$ cat src/rtl/arb_req_frontend.sv
// arb_req_frontend: per-channel saturating job queues driving a 3-way round-robin arbiter.
// Optional starvation monitor is compiled in with `define STARVE_CHECK_EN.
module arb_req_frontend #(
    parameter int CNT_W    = 4,
    parameter int MAX_WAIT = 3
) (
    input  logic             clk,
    input  logic             rst,
    input  logic             job_a,
    input  logic             job_b,
    input  logic             job_c,
    input  logic             grant_a,
    input  logic             grant_b,
    input  logic             grant_c,
    output logic             req_a,
    output logic             req_b,
    output logic             req_c,
    output logic [CNT_W-1:0] pend_a,
    output logic [CNT_W-1:0] pend_b,
    output logic [CNT_W-1:0] pend_c,
    output logic             done,
    output logic [1:0]       done_id,
    output logic             err_ovf,
    output logic             err_spur,
    output logic             err_multi,
    output logic [2:0]       starve
);

    localparam logic [CNT_W-1:0] PEND_MAX = '1;

    logic [CNT_W-1:0] pend [3];
    logic [2:0]       job;
    logic [2:0]       grant;
    logic [2:0]       req;
    logic [2:0]       valid;
    logic             multi;

    assign job   = {job_c, job_b, job_a};
    assign grant = {grant_c, grant_b, grant_a};

    always_comb begin
        req = '0;
        for (int unsigned i = 0; i < 3; i++) begin
            req[i] = (pend[i] != '0);
        end
    end

    // A grant only counts when it is the sole grant and the channel is requesting.
    assign multi = (grant[0] & grant[1]) | (grant[0] & grant[2]) | (grant[1] & grant[2]);
    assign valid = grant & req & {3{~multi}};

    assign req_a  = req[0];
    assign req_b  = req[1];
    assign req_c  = req[2];
    assign pend_a = pend[0];
    assign pend_b = pend[1];
    assign pend_c = pend[2];

    always_ff @(posedge clk) begin
        if (rst) begin
            for (int unsigned i = 0; i < 3; i++) begin
                pend[i] <= '0;
            end
            done      <= 1'b0;
            done_id   <= '0;
            err_ovf   <= 1'b0;
            err_spur  <= 1'b0;
            err_multi <= 1'b0;
        end else begin
            done <= |valid;
            if (valid[0])      done_id <= 2'd0;
            else if (valid[1]) done_id <= 2'd1;
            else if (valid[2]) done_id <= 2'd2;

            for (int unsigned i = 0; i < 3; i++) begin
                if (job[i] && !valid[i]) begin
                    if (pend[i] == PEND_MAX) err_ovf <= 1'b1;
                    else                     pend[i] <= pend[i] + CNT_W'(1);
                end else if (!job[i] && valid[i]) begin
                    pend[i] <= pend[i] - CNT_W'(1);
                end
            end

            if (|(grant & ~req)) err_spur  <= 1'b1;
            if (multi)           err_multi <= 1'b1;
        end
    end

`ifdef STARVE_CHECK_EN
    localparam int WAIT_W = $clog2(MAX_WAIT + 1);
    localparam logic [WAIT_W-1:0] WAIT_MAX = WAIT_W'(MAX_WAIT);

    logic [WAIT_W-1:0] wait_cnt [3];
    logic [2:0]        starve_q;

    // Flag is raised on the same edge the saturating wait counter reaches its limit.
    always_ff @(posedge clk) begin
        if (rst) begin
            for (int unsigned i = 0; i < 3; i++) begin
                wait_cnt[i] <= '0;
            end
            starve_q <= '0;
        end else begin
            for (int unsigned i = 0; i < 3; i++) begin
                if (!req[i] || valid[i]) begin
                    wait_cnt[i] <= '0;
                end else if (wait_cnt[i] != WAIT_MAX) begin
                    wait_cnt[i] <= wait_cnt[i] + WAIT_W'(1);
                    if (wait_cnt[i] + WAIT_W'(1) == WAIT_MAX) starve_q[i] <= 1'b1;
                end
            end
        end
    end

    assign starve = starve_q;
`else
    assign starve = 3'b000;
`endif

endmodule

$ cat config.mk
export PLATFORM = ihp-sg13g2
export DESIGN_NAME = arb_req_frontend
export DESIGN_NICKNAME = d
export VERILOG_FILES = /design/src/rtl/arb_req_frontend.sv
export SDC_FILE = /design/constraint.sdc
export NUM_CORES = 1
export LEC_CHECK = 0
export BUFFER_PORTS_ARGS = -buffer_cell sg13g2_buf_2
export CAP_MARGIN = 30
export CORE_MARGIN = 22
export CORE_UTILIZATION = 45
export DETAILED_ROUTE_END_ITERATION = 6
export HOLD_SLACK_MARGIN = 0.06
export PLACE_DENSITY = 0.71
export SETUP_SLACK_MARGIN = 0.4
export SYNTH_ARGS = -nofsm -noshare
export SYNTH_HDL_FRONTEND = slang
export SYNTH_SLANG_ARGS = --single-unit
export TNS_END_PERCENT = 1
$ cat constraint.sdc
create_clock -name clk -period 1.1 [get_ports clk]
set_input_delay 0.055 -clock clk [delete_from_list [all_inputs] [get_ports clk]]
set_output_delay 0.055 -clock clk [all_outputs]
set_load 0.05 [all_outputs]
# [After elaboration in Yosys (flattened, before gate mapping)]
# Memories as Yosys holds them, arrays and structs flattened.
# Cells that the tools add are included.
[word_totals] mem_count=1 inputBits=8 regBits=6 ram_bits=12
[memory_table] name="pend" words=3 word_bits=4 rd=3 rd_ports_with_merged_regs=0 wr=3 line="31" source="logic [CNT_W-1:0] pend [3];"
[op_classes] n_bitwise=16 eq_ne=3 reduce_logical=20 mux=40 addsub=6
[ops] operator="two-way mux 1 bit" n=34
[ops] operator="two-way mux 4 bit" n=6
[ops] operator="adder 4 x 1 -> 4 bit, second input constant" n=3
[ops] operator="equality test 4 bit, second input constant" n=3
[ops] operator="nonzero test 4 bit" n=3
[ops] operator="subtractor 4 x 1 -> 4 bit, second input constant" n=3
[ops] operator="bitwise AND 3 bit" n=3
[ops] operator="OR reduction 3 bit" n=3
[ops] operator="bitwise OR 1 bit" n=8
[ops] operator="logical AND 1 bit" n=6
[ops] operator="zero test 1 bit" n=6
[ops] operator="bitwise AND 1 bit" n=3
[ops] operator="NOT 3 bit" n=1
[ops] operator="nonzero test 2 bit" n=1
[ops] operator="OR reduction 2 bit" n=1
[ops] operator="NOT 1 bit" n=1

# [Longest topological paths before layout]
# Gate-level depths: netlist of run 1.
[depth] word_depth=12 ltp_mapped=6 ltp_nobuf=5

# [Least setup slack after synthesis of run 1]
# OpenSTA, ideal clock, no wires.
[synth_timing] path_kind="register to register" start="mem pend[2][2]" end="mem pend[2][1]" n_path_buf=1 setup_ps=122 slack_ps=-359 period_less_slack_ps=1459 arrival_time_ps=1337 path_stages_with_launch=7 path_cell_list="dfrbpq_1 buf_2 or4_1 nand3_1 and3_1 mux2_1 mux2_1"
[synth_lines] element="start, declared" line="31"

==> results of run 1 <==
[stage by stage]
stage               cell area (sq um)  utilization, %  instances
floorplan                        2370               -        169
global placement                 2690            56.8        210
detailed placement               2690            56.8        210
CTS                              2870            60.5        226
global route                     2950            62.3        232
finish                           2950            62.3        232
[flip-flops by register name, summed over array words and instances (netlist names)]
register,flops
pend,12
done_id,2
done,1
err_multi,1
err_ovf,1
err_spur,1
[synth_stat cells, types with 4 or more instances]
cell type   n
dfrbpq_1   18
nor2_1     14
nor3_1     12
a21oi_1    11
inv_1      11
o21ai_1    11
nand2_1     7
nand3_1     6
nor4_1      6
buf_1       5
mux2_1      5
or3_1       4
[what timing repair did]
item                                   4_1_cts  5_1_grt
endpoints found under the hold margin        3        0
pin swaps                                    5        9
setup endpoints to repair                   31       32
setup buffers                                8        6
hold buffers                                 1        0
resized for setup                            4        8
[cell type report]
class                           instances  area, sq um  share of cell area, %
Clock inverter                          2         10.9                  0.369
Tie cell                               21          152                   5.17
Inverter                               11         59.9                   2.03
Timing Repair Buffer                   63          543                   18.4
Sequential cell                        18          889                   30.2
Multi-Input combinational cell        112         1220                   41.4
Clock buffer                            5         72.6                   2.46
[routing by layer]
| layer | global-route usage (%) | up-vias |
|---|---|---|
| Metal5 | 0 | - |
| Metal4 | 0 | 0 |
| Metal3 | 9.26 | 16 |
| Metal2 | 12.8 | 554 |
| Metal1 | - | 684 |
[worst paths after layout]
path	from	to	slack, ns	depth (start not counted)
max	pend[0][0]	pend[0][2]	0.06	5
max reg2reg	pend[0][0]	pend[0][2]	0.06	5
min reg2reg	err_multi	err_multi	0.29	2
min	grant_b	err_spur	0.14	3
[worst reg2reg max path, stage delays in order (launching register included)]
cell and delay, ns:
dfrbpq_1 0.19, nor4_2 0.23, nor3_2 0.10, mux2_2 0.19, or3_1 0.16, a21oi_1 0.07
[power by group]
part | internal (mW) | switching (mW)
combinational | 0.152 | 0.261
sequential | 0.934 | 0.0143
clock | 0.172 | 0.155
total | 1.26 | 0.431
[cell families after synthesis]
| logic type | count (synthesis) | synth area share, % |
|---|---|---|
| other | 2 | 0.656 |
| buffers and inverters | 18 | 5.82 |
| AOI/OAI and AO/OA | 28 | 12.4 |
| DFF | 18 | 39.9 |
| muxes | 8 | 6.81 |
| and+or+nand+nor | 74 | 33.1 |
| xor gates and xnor gates | 2 | 1.31 |
==> flow_summary_export.csv, run 1 <==
group,metric,value,unit
drt,firstDrtPassIters,4,
sta,finalCritPeriodShare,95.0,%
cells_and_area,antenna_cells,0,
worst_setup_path,worstSetupStartpointType,"register",
sta,slew_viol_final,0,
cts,clk_latency,0.19,ns
yosys,yosys.area.top_type,"dfrbpq_1",
yosys,synthTopCellsByArea,"dfrbpq_1, nor3_1, nor2_1",
cts,h-tree-depth,2,
sta,drv_fanout,0,
pwr,leakage,123,nW
drt,drtAntennaViolNets,0,
place,hpwl,3830,um
drt,drcViolationCount,0,
grt,grtUsageTotal,5.40,%
drt,highest-signal-layer,"Metal4",
yosys,synth_ff_type,"dfrbpq_1",
yosys,yosys.area.top_type_share,39.9,%
sta,rsz0062_at_grt,"true",
floorplan,core_area,4740,sq um
sta,hold_viol,0,
yosys,syn_inst,150,
drt,wl_metal2,2550,um
drt,wl_metal4,72,um
outcome,status,"finished clean",
yosys,synth_warnings,1,
worst_setup_path,path_buf_inv,0,
cells_and_area,drive_gt1_share,24.6,%
cells_and_area,final_nets,240,
sta,setup_viol,0,
floorplan,num_rows,18,
sta,skew,0.00644,ns
worst_setup_path,required,1.16,ns
yosys,yosys_register_bits,18,
grt,grt_pass1_wl,7580,um
flow_run,max-cap-violations,0,
place,place.gp.congestion,0.532,
worst_setup_path,crit_type,"reg2reg",
drt,wl_metal3,2250,um
cells_and_area,area_delta_synth_final,33.3,%
pwr,power_density,573,nW/um^2
floorplan,die_h,114,um
sta,worst_hold_slack,0.136,ns
drt,num_vias,1254,
cts,clk_pin_slew_worst_paths,0.04,ns
worst_setup_path,crit_path_max_fanout,5,
yosys,seq_area_frac_synth,39.9,%
cts,cts.path.max_buffers,2,
worst_setup_path,critical-path-max-stage-delay,0.23,ns
sta,layout_setup_ws,0.0553,ns
pwr,ir_drop,4010,uV
drt,drt_iter0_drc,80,
worst_setup_path,cp_cell_sequence,"nor4_2, nor3_2, mux2_2, or3_1, a21oi_1",
worst_setup_path,cpLargestDelayFamily,"simple AND/OR/NAND/NOR gates",
grt,gr-total-overflow,0,
sta,fin_setup_tns,0,ns
sta,relSlewSlack,88.5,%
cts,cts_tree,"built",
cells_and_area,final_common_cell,"buf_2",
drt,wl,4870,um
cts,cts_sinks,18,
pwr,total_power,1.69,mW
place,io_buffers,28,
drt,vias_per_cell,5.41,
floorplan,die_x,114,um
floorplan,ioPinCount,32,
yosys,syn-cell-area,2210,sq um
yosys,ys_types,34,
sta,min_period,1.04,ns
cts,cts_buffers,5,
worst_setup_path,crit_path_end_kind,"register",
cts,clock_tree.root_cell,"buf_4",
sta,max_freq,0.957,GHz
drt,wl_per_cell,21.0,um
grt,grt_pass1_vias,1298,
sta,worst_slew_pin_slew,0.289,ns
floorplan,start_util,46.7,%
cells_and_area,layout_common_cells,"buf_2, buf_1, tiehi",
floorplan,die_area,13000,sq um
grt,antenna_found_initial,0,
floorplan,n_tap_cell,0,
place,place_ws,-0.0264,ns
cells_and_area,fillers,272,
grt,grt_max_degree,9,
worst_hold_path,holdCritPathClass,"in2reg",
worst_setup_path,worst-endpoint-arrival,1.11,ns
yosys,avgSynthCellArea,14.7,sq um
worst_setup_path,cp_slowest_cell,"nor4_2",
No activity file was read; power rests on OpenSTA's default activity.
==> run 2: changes to the inputs <==
--- a/config.mk
+++ b/config.mk
@@ -11,7 +11,7 @@
 export CORE_UTILIZATION = 45
 export DETAILED_ROUTE_END_ITERATION = 6
 export HOLD_SLACK_MARGIN = 0.06
-export PLACE_DENSITY = 0.71
+export PLACE_DENSITY = 0.69
 export SETUP_SLACK_MARGIN = 0.4
 export SYNTH_ARGS = -nofsm -noshare
 export SYNTH_HDL_FRONTEND = slang
==> constraint.sdc (replaced) <==
create_clock -name clk -period 1.2 [get_ports clk]
set_input_delay 0.24 -clock clk [delete_from_list [all_inputs] [get_ports clk]]
set_output_delay 0.24 -clock clk [all_outputs]
set_load 0.05 [all_outputs]
==> flow_summary_export.csv, run 2 (synthesized netlist as in run 1, its figures left out) <==
group,metric,value,unit
cells_and_area,top_register,"pend",
place,place.gp.congestion,0.542,
grt,grtUsageTotal,5.54,%
drt,drtAntennaViolNets,0,
sta,skew,0.00220,ns
pwr,total_power,1.58,mW
floorplan,die_h,114,um
floorplan,die_area,13000,sq um
cts,cts.path.max_buffers,2,
grt,antenna_found_initial,0,
worst_setup_path,worstSetupStartpointType,"register",
pwr,sw_frac_of_total,25.4,%
cells_and_area,final_common_cell,"buf_2",
worst_hold_path,holdCritPathClass,"in2reg",
place,place_ws,-0.00634,ns
drt,drt_iter0_drc,75,
worst_hold_path,hold_depth,2,
worst_setup_path,worst-endpoint-arrival,0.92,ns
cts,cts_tree,"built",
cts,clk_latency,0.19,ns
worst_setup_path,ff2ff_setup_slack,0.06,ns
worst_setup_path,required,0.96,ns
floorplan,ioPinCount,32,
floorplan,die_x,114,um
cells_and_area,layout.cells.non_filler,230,
pwr,combPwrFrac,26.2,%
cells_and_area,top_regs,"pend x12, done_id x2",
sta,setup_viol,0,
worst_setup_path,crit_path_end_kind,"primary output",
cells_and_area,design_area,2950,sq um
pwr,ir_drop,3860,uV
floorplan,num_rows,18,
cells_and_area,final_nets,238,
pwr,power_frac_clock,18.7,%
sta,layout_setup_ws,0.0365,ns
cells_and_area,area_delta_synth_final,33.3,%
cts,clock_tree.root_cell,"buf_4",
drt,vias_per_cell,5.69,
worst_setup_path,crit_path_max_fanout,4,
place,placed_area,2710,sq um
outcome,status,"finished clean",
floorplan,core_area,4740,sq um
pwr,leakage,125,nW
cts,cts_hold_buf,0,
cells_and_area,largest_register_ffs,12,
pwr,p_int,1.18,mW
cts,cts_sinks,18,
drt,wl,5040,um
grt,grt_pass1_wl,7770,um
pwr,p_sw,0.402,mW
place,io_buffers,28,
cts,h-tree-depth,2,
pwr,p_seq_share,55.1,%
drt,drcViolationCount,0,
sta,rsz0062_at_grt,"true",
sta,relSlewSlack,91.7,%
sta,fin_setup_tns,0,ns
pwr,power_density,536,nW/um^2
cells_and_area,layout_common_cells,"buf_2, buf_1, tiehi",
worst_setup_path,crit_type,"reg2out",
grt,gr-total-overflow,0,
worst_setup_path,r2r_cells,9,
sta,min_period,1.16,ns
drt,firstDrtPassIters,4,
floorplan,n_tap_cell,0,
flow_run,max-cap-violations,0,
drt,num_vias,1308,
sta,worst_slew_pin_slew,0.209,ns
grt,grt_max_degree,9,
sta,drv_fanout,0,
grt,grt_pass1_vias,1281,
cts,clk_pin_slew_worst_paths,0.04,ns
drt,wl_per_cell,21.9,um
sta,slew_viol_final,0,
sta,worst_hold_slack,0.217,ns
place,hpwl,3970,um
cells_and_area,post-route-util,62.3,%
sta,finalCritPeriodShare,97.0,%
sta,hold_viol,0,
sta,max_freq,0.859,GHz
cts,cts_buffers,5,
place,placedCellCount,212,
floorplan,start_util,46.7,%
cells_and_area,drive_gt1_share,27.0,%
cells_and_area,antenna_cells,0,
[run 2: worst paths after layout]
path | start | to
setup / recovery | pend[0][3] | req_a
hold / removal | rst | done
setup reg to reg | pend[0][3] | err_spur
hold reg to reg | err_multi | err_multi
[run 2: layer usage]
metal	wire, um	part of all wire [%]	GRT usage (%)	up-vias
Metal4	207	4.1	0	0
Metal2	2590	51	13.8	585
Metal5	0	0	0	-
Metal3	2240	44	8.94	42
Metal1	-	-	-	681
[run 2: critical path, cell delays in order, from the launching register on]
cell and delay (ns):
dfrbpq_2 0.20, nor4_2 0.21, buf_2 0.14, buf_2 0.08, inv_2 0.03, buf_8 0.08
[run 2: final cells by class]
| class | instances | area (sq um) |
|---|---|---|
| Clock buffer | 5 | 72.6 |
| Clock inverter | 2 | 10.9 |
| Fill cell | 261 | 1790 |
| Inverter | 11 | 61.7 |
| Multi-Input combinational cell | 112 | 1210 |
| Sequential cell | 18 | 893 |
| Tie cell | 21 | 152 |
| Timing Repair Buffer | 61 | 552 |
[run 2: power by group through the flow]
stage | registers [mW] | logic, mW | clock network (mW)
after floorplan | 0.948 | 0.182 | 0
after global placement | 0.878 | 0.343 | 0
after detailed placement | 0.879 | 0.350 | 0
after CTS | 0.871 | 0.405 | 0.303
after global routing | 0.873 | 0.443 | 0.327
final | 0.871 | 0.415 | 0.295
[run 2: repair_timing]
action / CTS / global route
setup buffers: 8 / 3
pin swaps: 4 / 1
endpoints found under the setup margin: 33 / 37
gates cloned: 0 / 0
gates resized for setup: 15 / 2
==> run 3: changes to the inputs <==
--- a/config.mk
+++ b/config.mk
@@ -7,11 +7,13 @@
 export LEC_CHECK = 0
 export BUFFER_PORTS_ARGS = -buffer_cell sg13g2_buf_2
 export CAP_MARGIN = 30
+export CELL_PAD_IN_SITES_DETAIL_PLACEMENT = 0
+export CELL_PAD_IN_SITES_GLOBAL_PLACEMENT = 1
 export CORE_MARGIN = 22
-export CORE_UTILIZATION = 45
+export CORE_UTILIZATION = 42
 export DETAILED_ROUTE_END_ITERATION = 6
 export HOLD_SLACK_MARGIN = 0.06
-export PLACE_DENSITY = 0.69
+export PLACE_DENSITY_LB_ADDON = 0.1
 export SETUP_SLACK_MARGIN = 0.4
 export SYNTH_ARGS = -nofsm -noshare
 export SYNTH_HDL_FRONTEND = slang
==> flow_summary_export.csv, run 3 (synthesized netlist as in run 1, its figures left out) <==
group,metric,value,unit
cells_and_area,final_common_cell,"buf_2",
floorplan,die_h,117,um
sta,finalCritPeriodShare,91.0,%
sta,rsz0062_at_grt,"true",
cells_and_area,area_delta_synth_final,29.7,%
floorplan,die_x,117,um
worst_setup_path,worstSetupStartpointType,"register",
sta,layout_setup_ws,0.108,ns
drt,drcViolationCount,0,
cts,cts_tree,"built",
floorplan,die_area,13600,sq um
cells_and_area,design_area,2870,sq um
place,place_ws,0.0173,ns
worst_setup_path,cp_slowest_cell,"nor4_2",
sta,setup_viol,0,
worst_setup_path,path_buf_inv,3,
cells_and_area,final_nets,233,
cells_and_area,drive_gt1_share,23.9,%
drt,drt_iter0_drc,90,
cts,h-tree-depth,2,
cells_and_area,top_regs,"pend x12, done_id x2",
cells_and_area,layout_common_cells,"buf_2, buf_1, tiehi",
cts,cts_buffers,5,
cts,clock_tree.root_cell,"buf_4",
sta,skew,0.00562,ns
cts,cts_hold_buf,0,
flow_run,max-cap-violations,0,
grt,grt_pass1_wl,7670,um
pwr,leakage,156,nW
cts,cts_sinks,18,
floorplan,core_area,5210,sq um
sta,hold_viol,0,
drt,wl_metal2,2570,um
cells_and_area,largest_register_ffs,12,
place,placed_area,2700,sq um
worst_setup_path,crit_path_end_kind,"primary output",
sta,relSlewSlack,89.6,%
cts,cts.path.max_buffers,2,
grt,grt_pass1_vias,1228,
floorplan,num_rows,19,
drt,drtAntennaViolNets,0,
cts,clk_pin_slew_worst_paths,0.04,ns
worst_setup_path,crit_path_max_fanout,4,
drt,wl_metal3,2000,um
place,hpwl,3840,um
sta,max_freq,0.916,GHz
cells_and_area,top_register,"pend",
grt,gr-total-overflow,0,
drt,num_vias,1219,
outcome,status,"finished clean",
sta,slew_viol_final,0,
worst_setup_path,critical-path-max-stage-delay,0.21,ns
sta,drv_fanout,0,
cells_and_area,antenna_cells,0,
grt,grtUsageTotal,5.09,%
grt,antenna_found_initial,0,
cts,clk_latency,0.19,ns
worst_setup_path,cp_cell_sequence,"nor4_2, buf_2, inv_2, buf_8",
worst_setup_path,required,0.96,ns
drt,wl,4730,um
drt,firstDrtPassIters,4,
worst_hold_path,holdCritPathClass,"reg2reg",
floorplan,start_util,42.5,%
worst_setup_path,cpLargestDelayFamily,"buffers and inverters",
sta,worst_slew_pin_slew,0.261,ns
drt,wl_metal4,152,um
place,io_buffers,28,
worst_setup_path,worst-endpoint-arrival,0.85,ns
worst_setup_path,crit_type,"reg2out",
grt,grt_max_degree,9,
place,place.gp.congestion,0.509,
sta,min_period,1.09,ns
floorplan,ioPinCount,32,
floorplan,n_tap_cell,0,
drt,vias_per_cell,5.39,
pwr,ir_drop,4240,uV
sta,worst_hold_slack,0.294,ns
pwr,power_density,539,nW/um^2
pwr,total_power,1.55,mW
drt,wl_per_cell,20.9,um
[run 3: changes by cell type in the layout (fill, tap and decap cells not counted)]
cell and change:
a21oi_1 +2, buf_1 +2, buf_8 -2, buf_2 -4
a21oi_2 -2
[run 3: final cells by class]
cell class | count | area [sq um]
fill | 314 | 2340
multi-input combinational | 112 | 1200
sequential | 18 | 893
timing repair buffer | 56 | 475
tie | 21 | 152
clock buffer | 6 | 79.8
inverter | 11 | 61.7
clock inverter | 2 | 10.9
[run 3: report_power, final]
group / total (mW) / switching [mW] / internal (mW)
clock network: 0.310 / 0.142 / 0.167
registers: 0.871 / 0.0138 / 0.858
logic: 0.364 / 0.232 / 0.132
[run 3: per-stage QoR]
stage	setup TNS, ns	cells	utilization (%)
after CTS	0	223	54.7
final	0	226	55.1
after detailed placement	0	211	51.8
after floorplan	-0.324	169	-
after global placement	0	211	51.8
after global routing	0	226	55.1
[run 3: timing repair]
item                       in CTS  in global routing
gates resized for setup         7                  1
cloned                          0                  0
setup endpoints to repair      31                 35
pin swaps                       2                  2
hold endpoints to repair        0                  0
setup buffers                   4                  3
[run 3: path summary, 6_finish.rpt]
| path | startpoint | end | slack (ns) | cells past startpoint |
|---|---|---|---|---|
| max | pend[0][3] | req_a | 0.11 | 4 |
| min | err_multi | err_multi | 0.29 | 2 |
| max reg2reg | pend[2][1] | pend[2][1] | 0.12 | 5 |
| min reg2reg | err_multi | err_multi | 0.29 | 2 |
[run 3: layer usage]
metal	vias to the layer above	GRT usage, %	share of wire (%)
Metal1	672	-	-
Metal2	516	13.3	54
Metal3	31	7.78	42
Metal4	0	0	3.2
Metal5	-	0	0
[run 3: tightest hold or removal path, cell delays in order (launching register included)]
cell	delay, ns
dfrbpq_1	0.18
a21oi_1	0.04
nor2_1	0.03
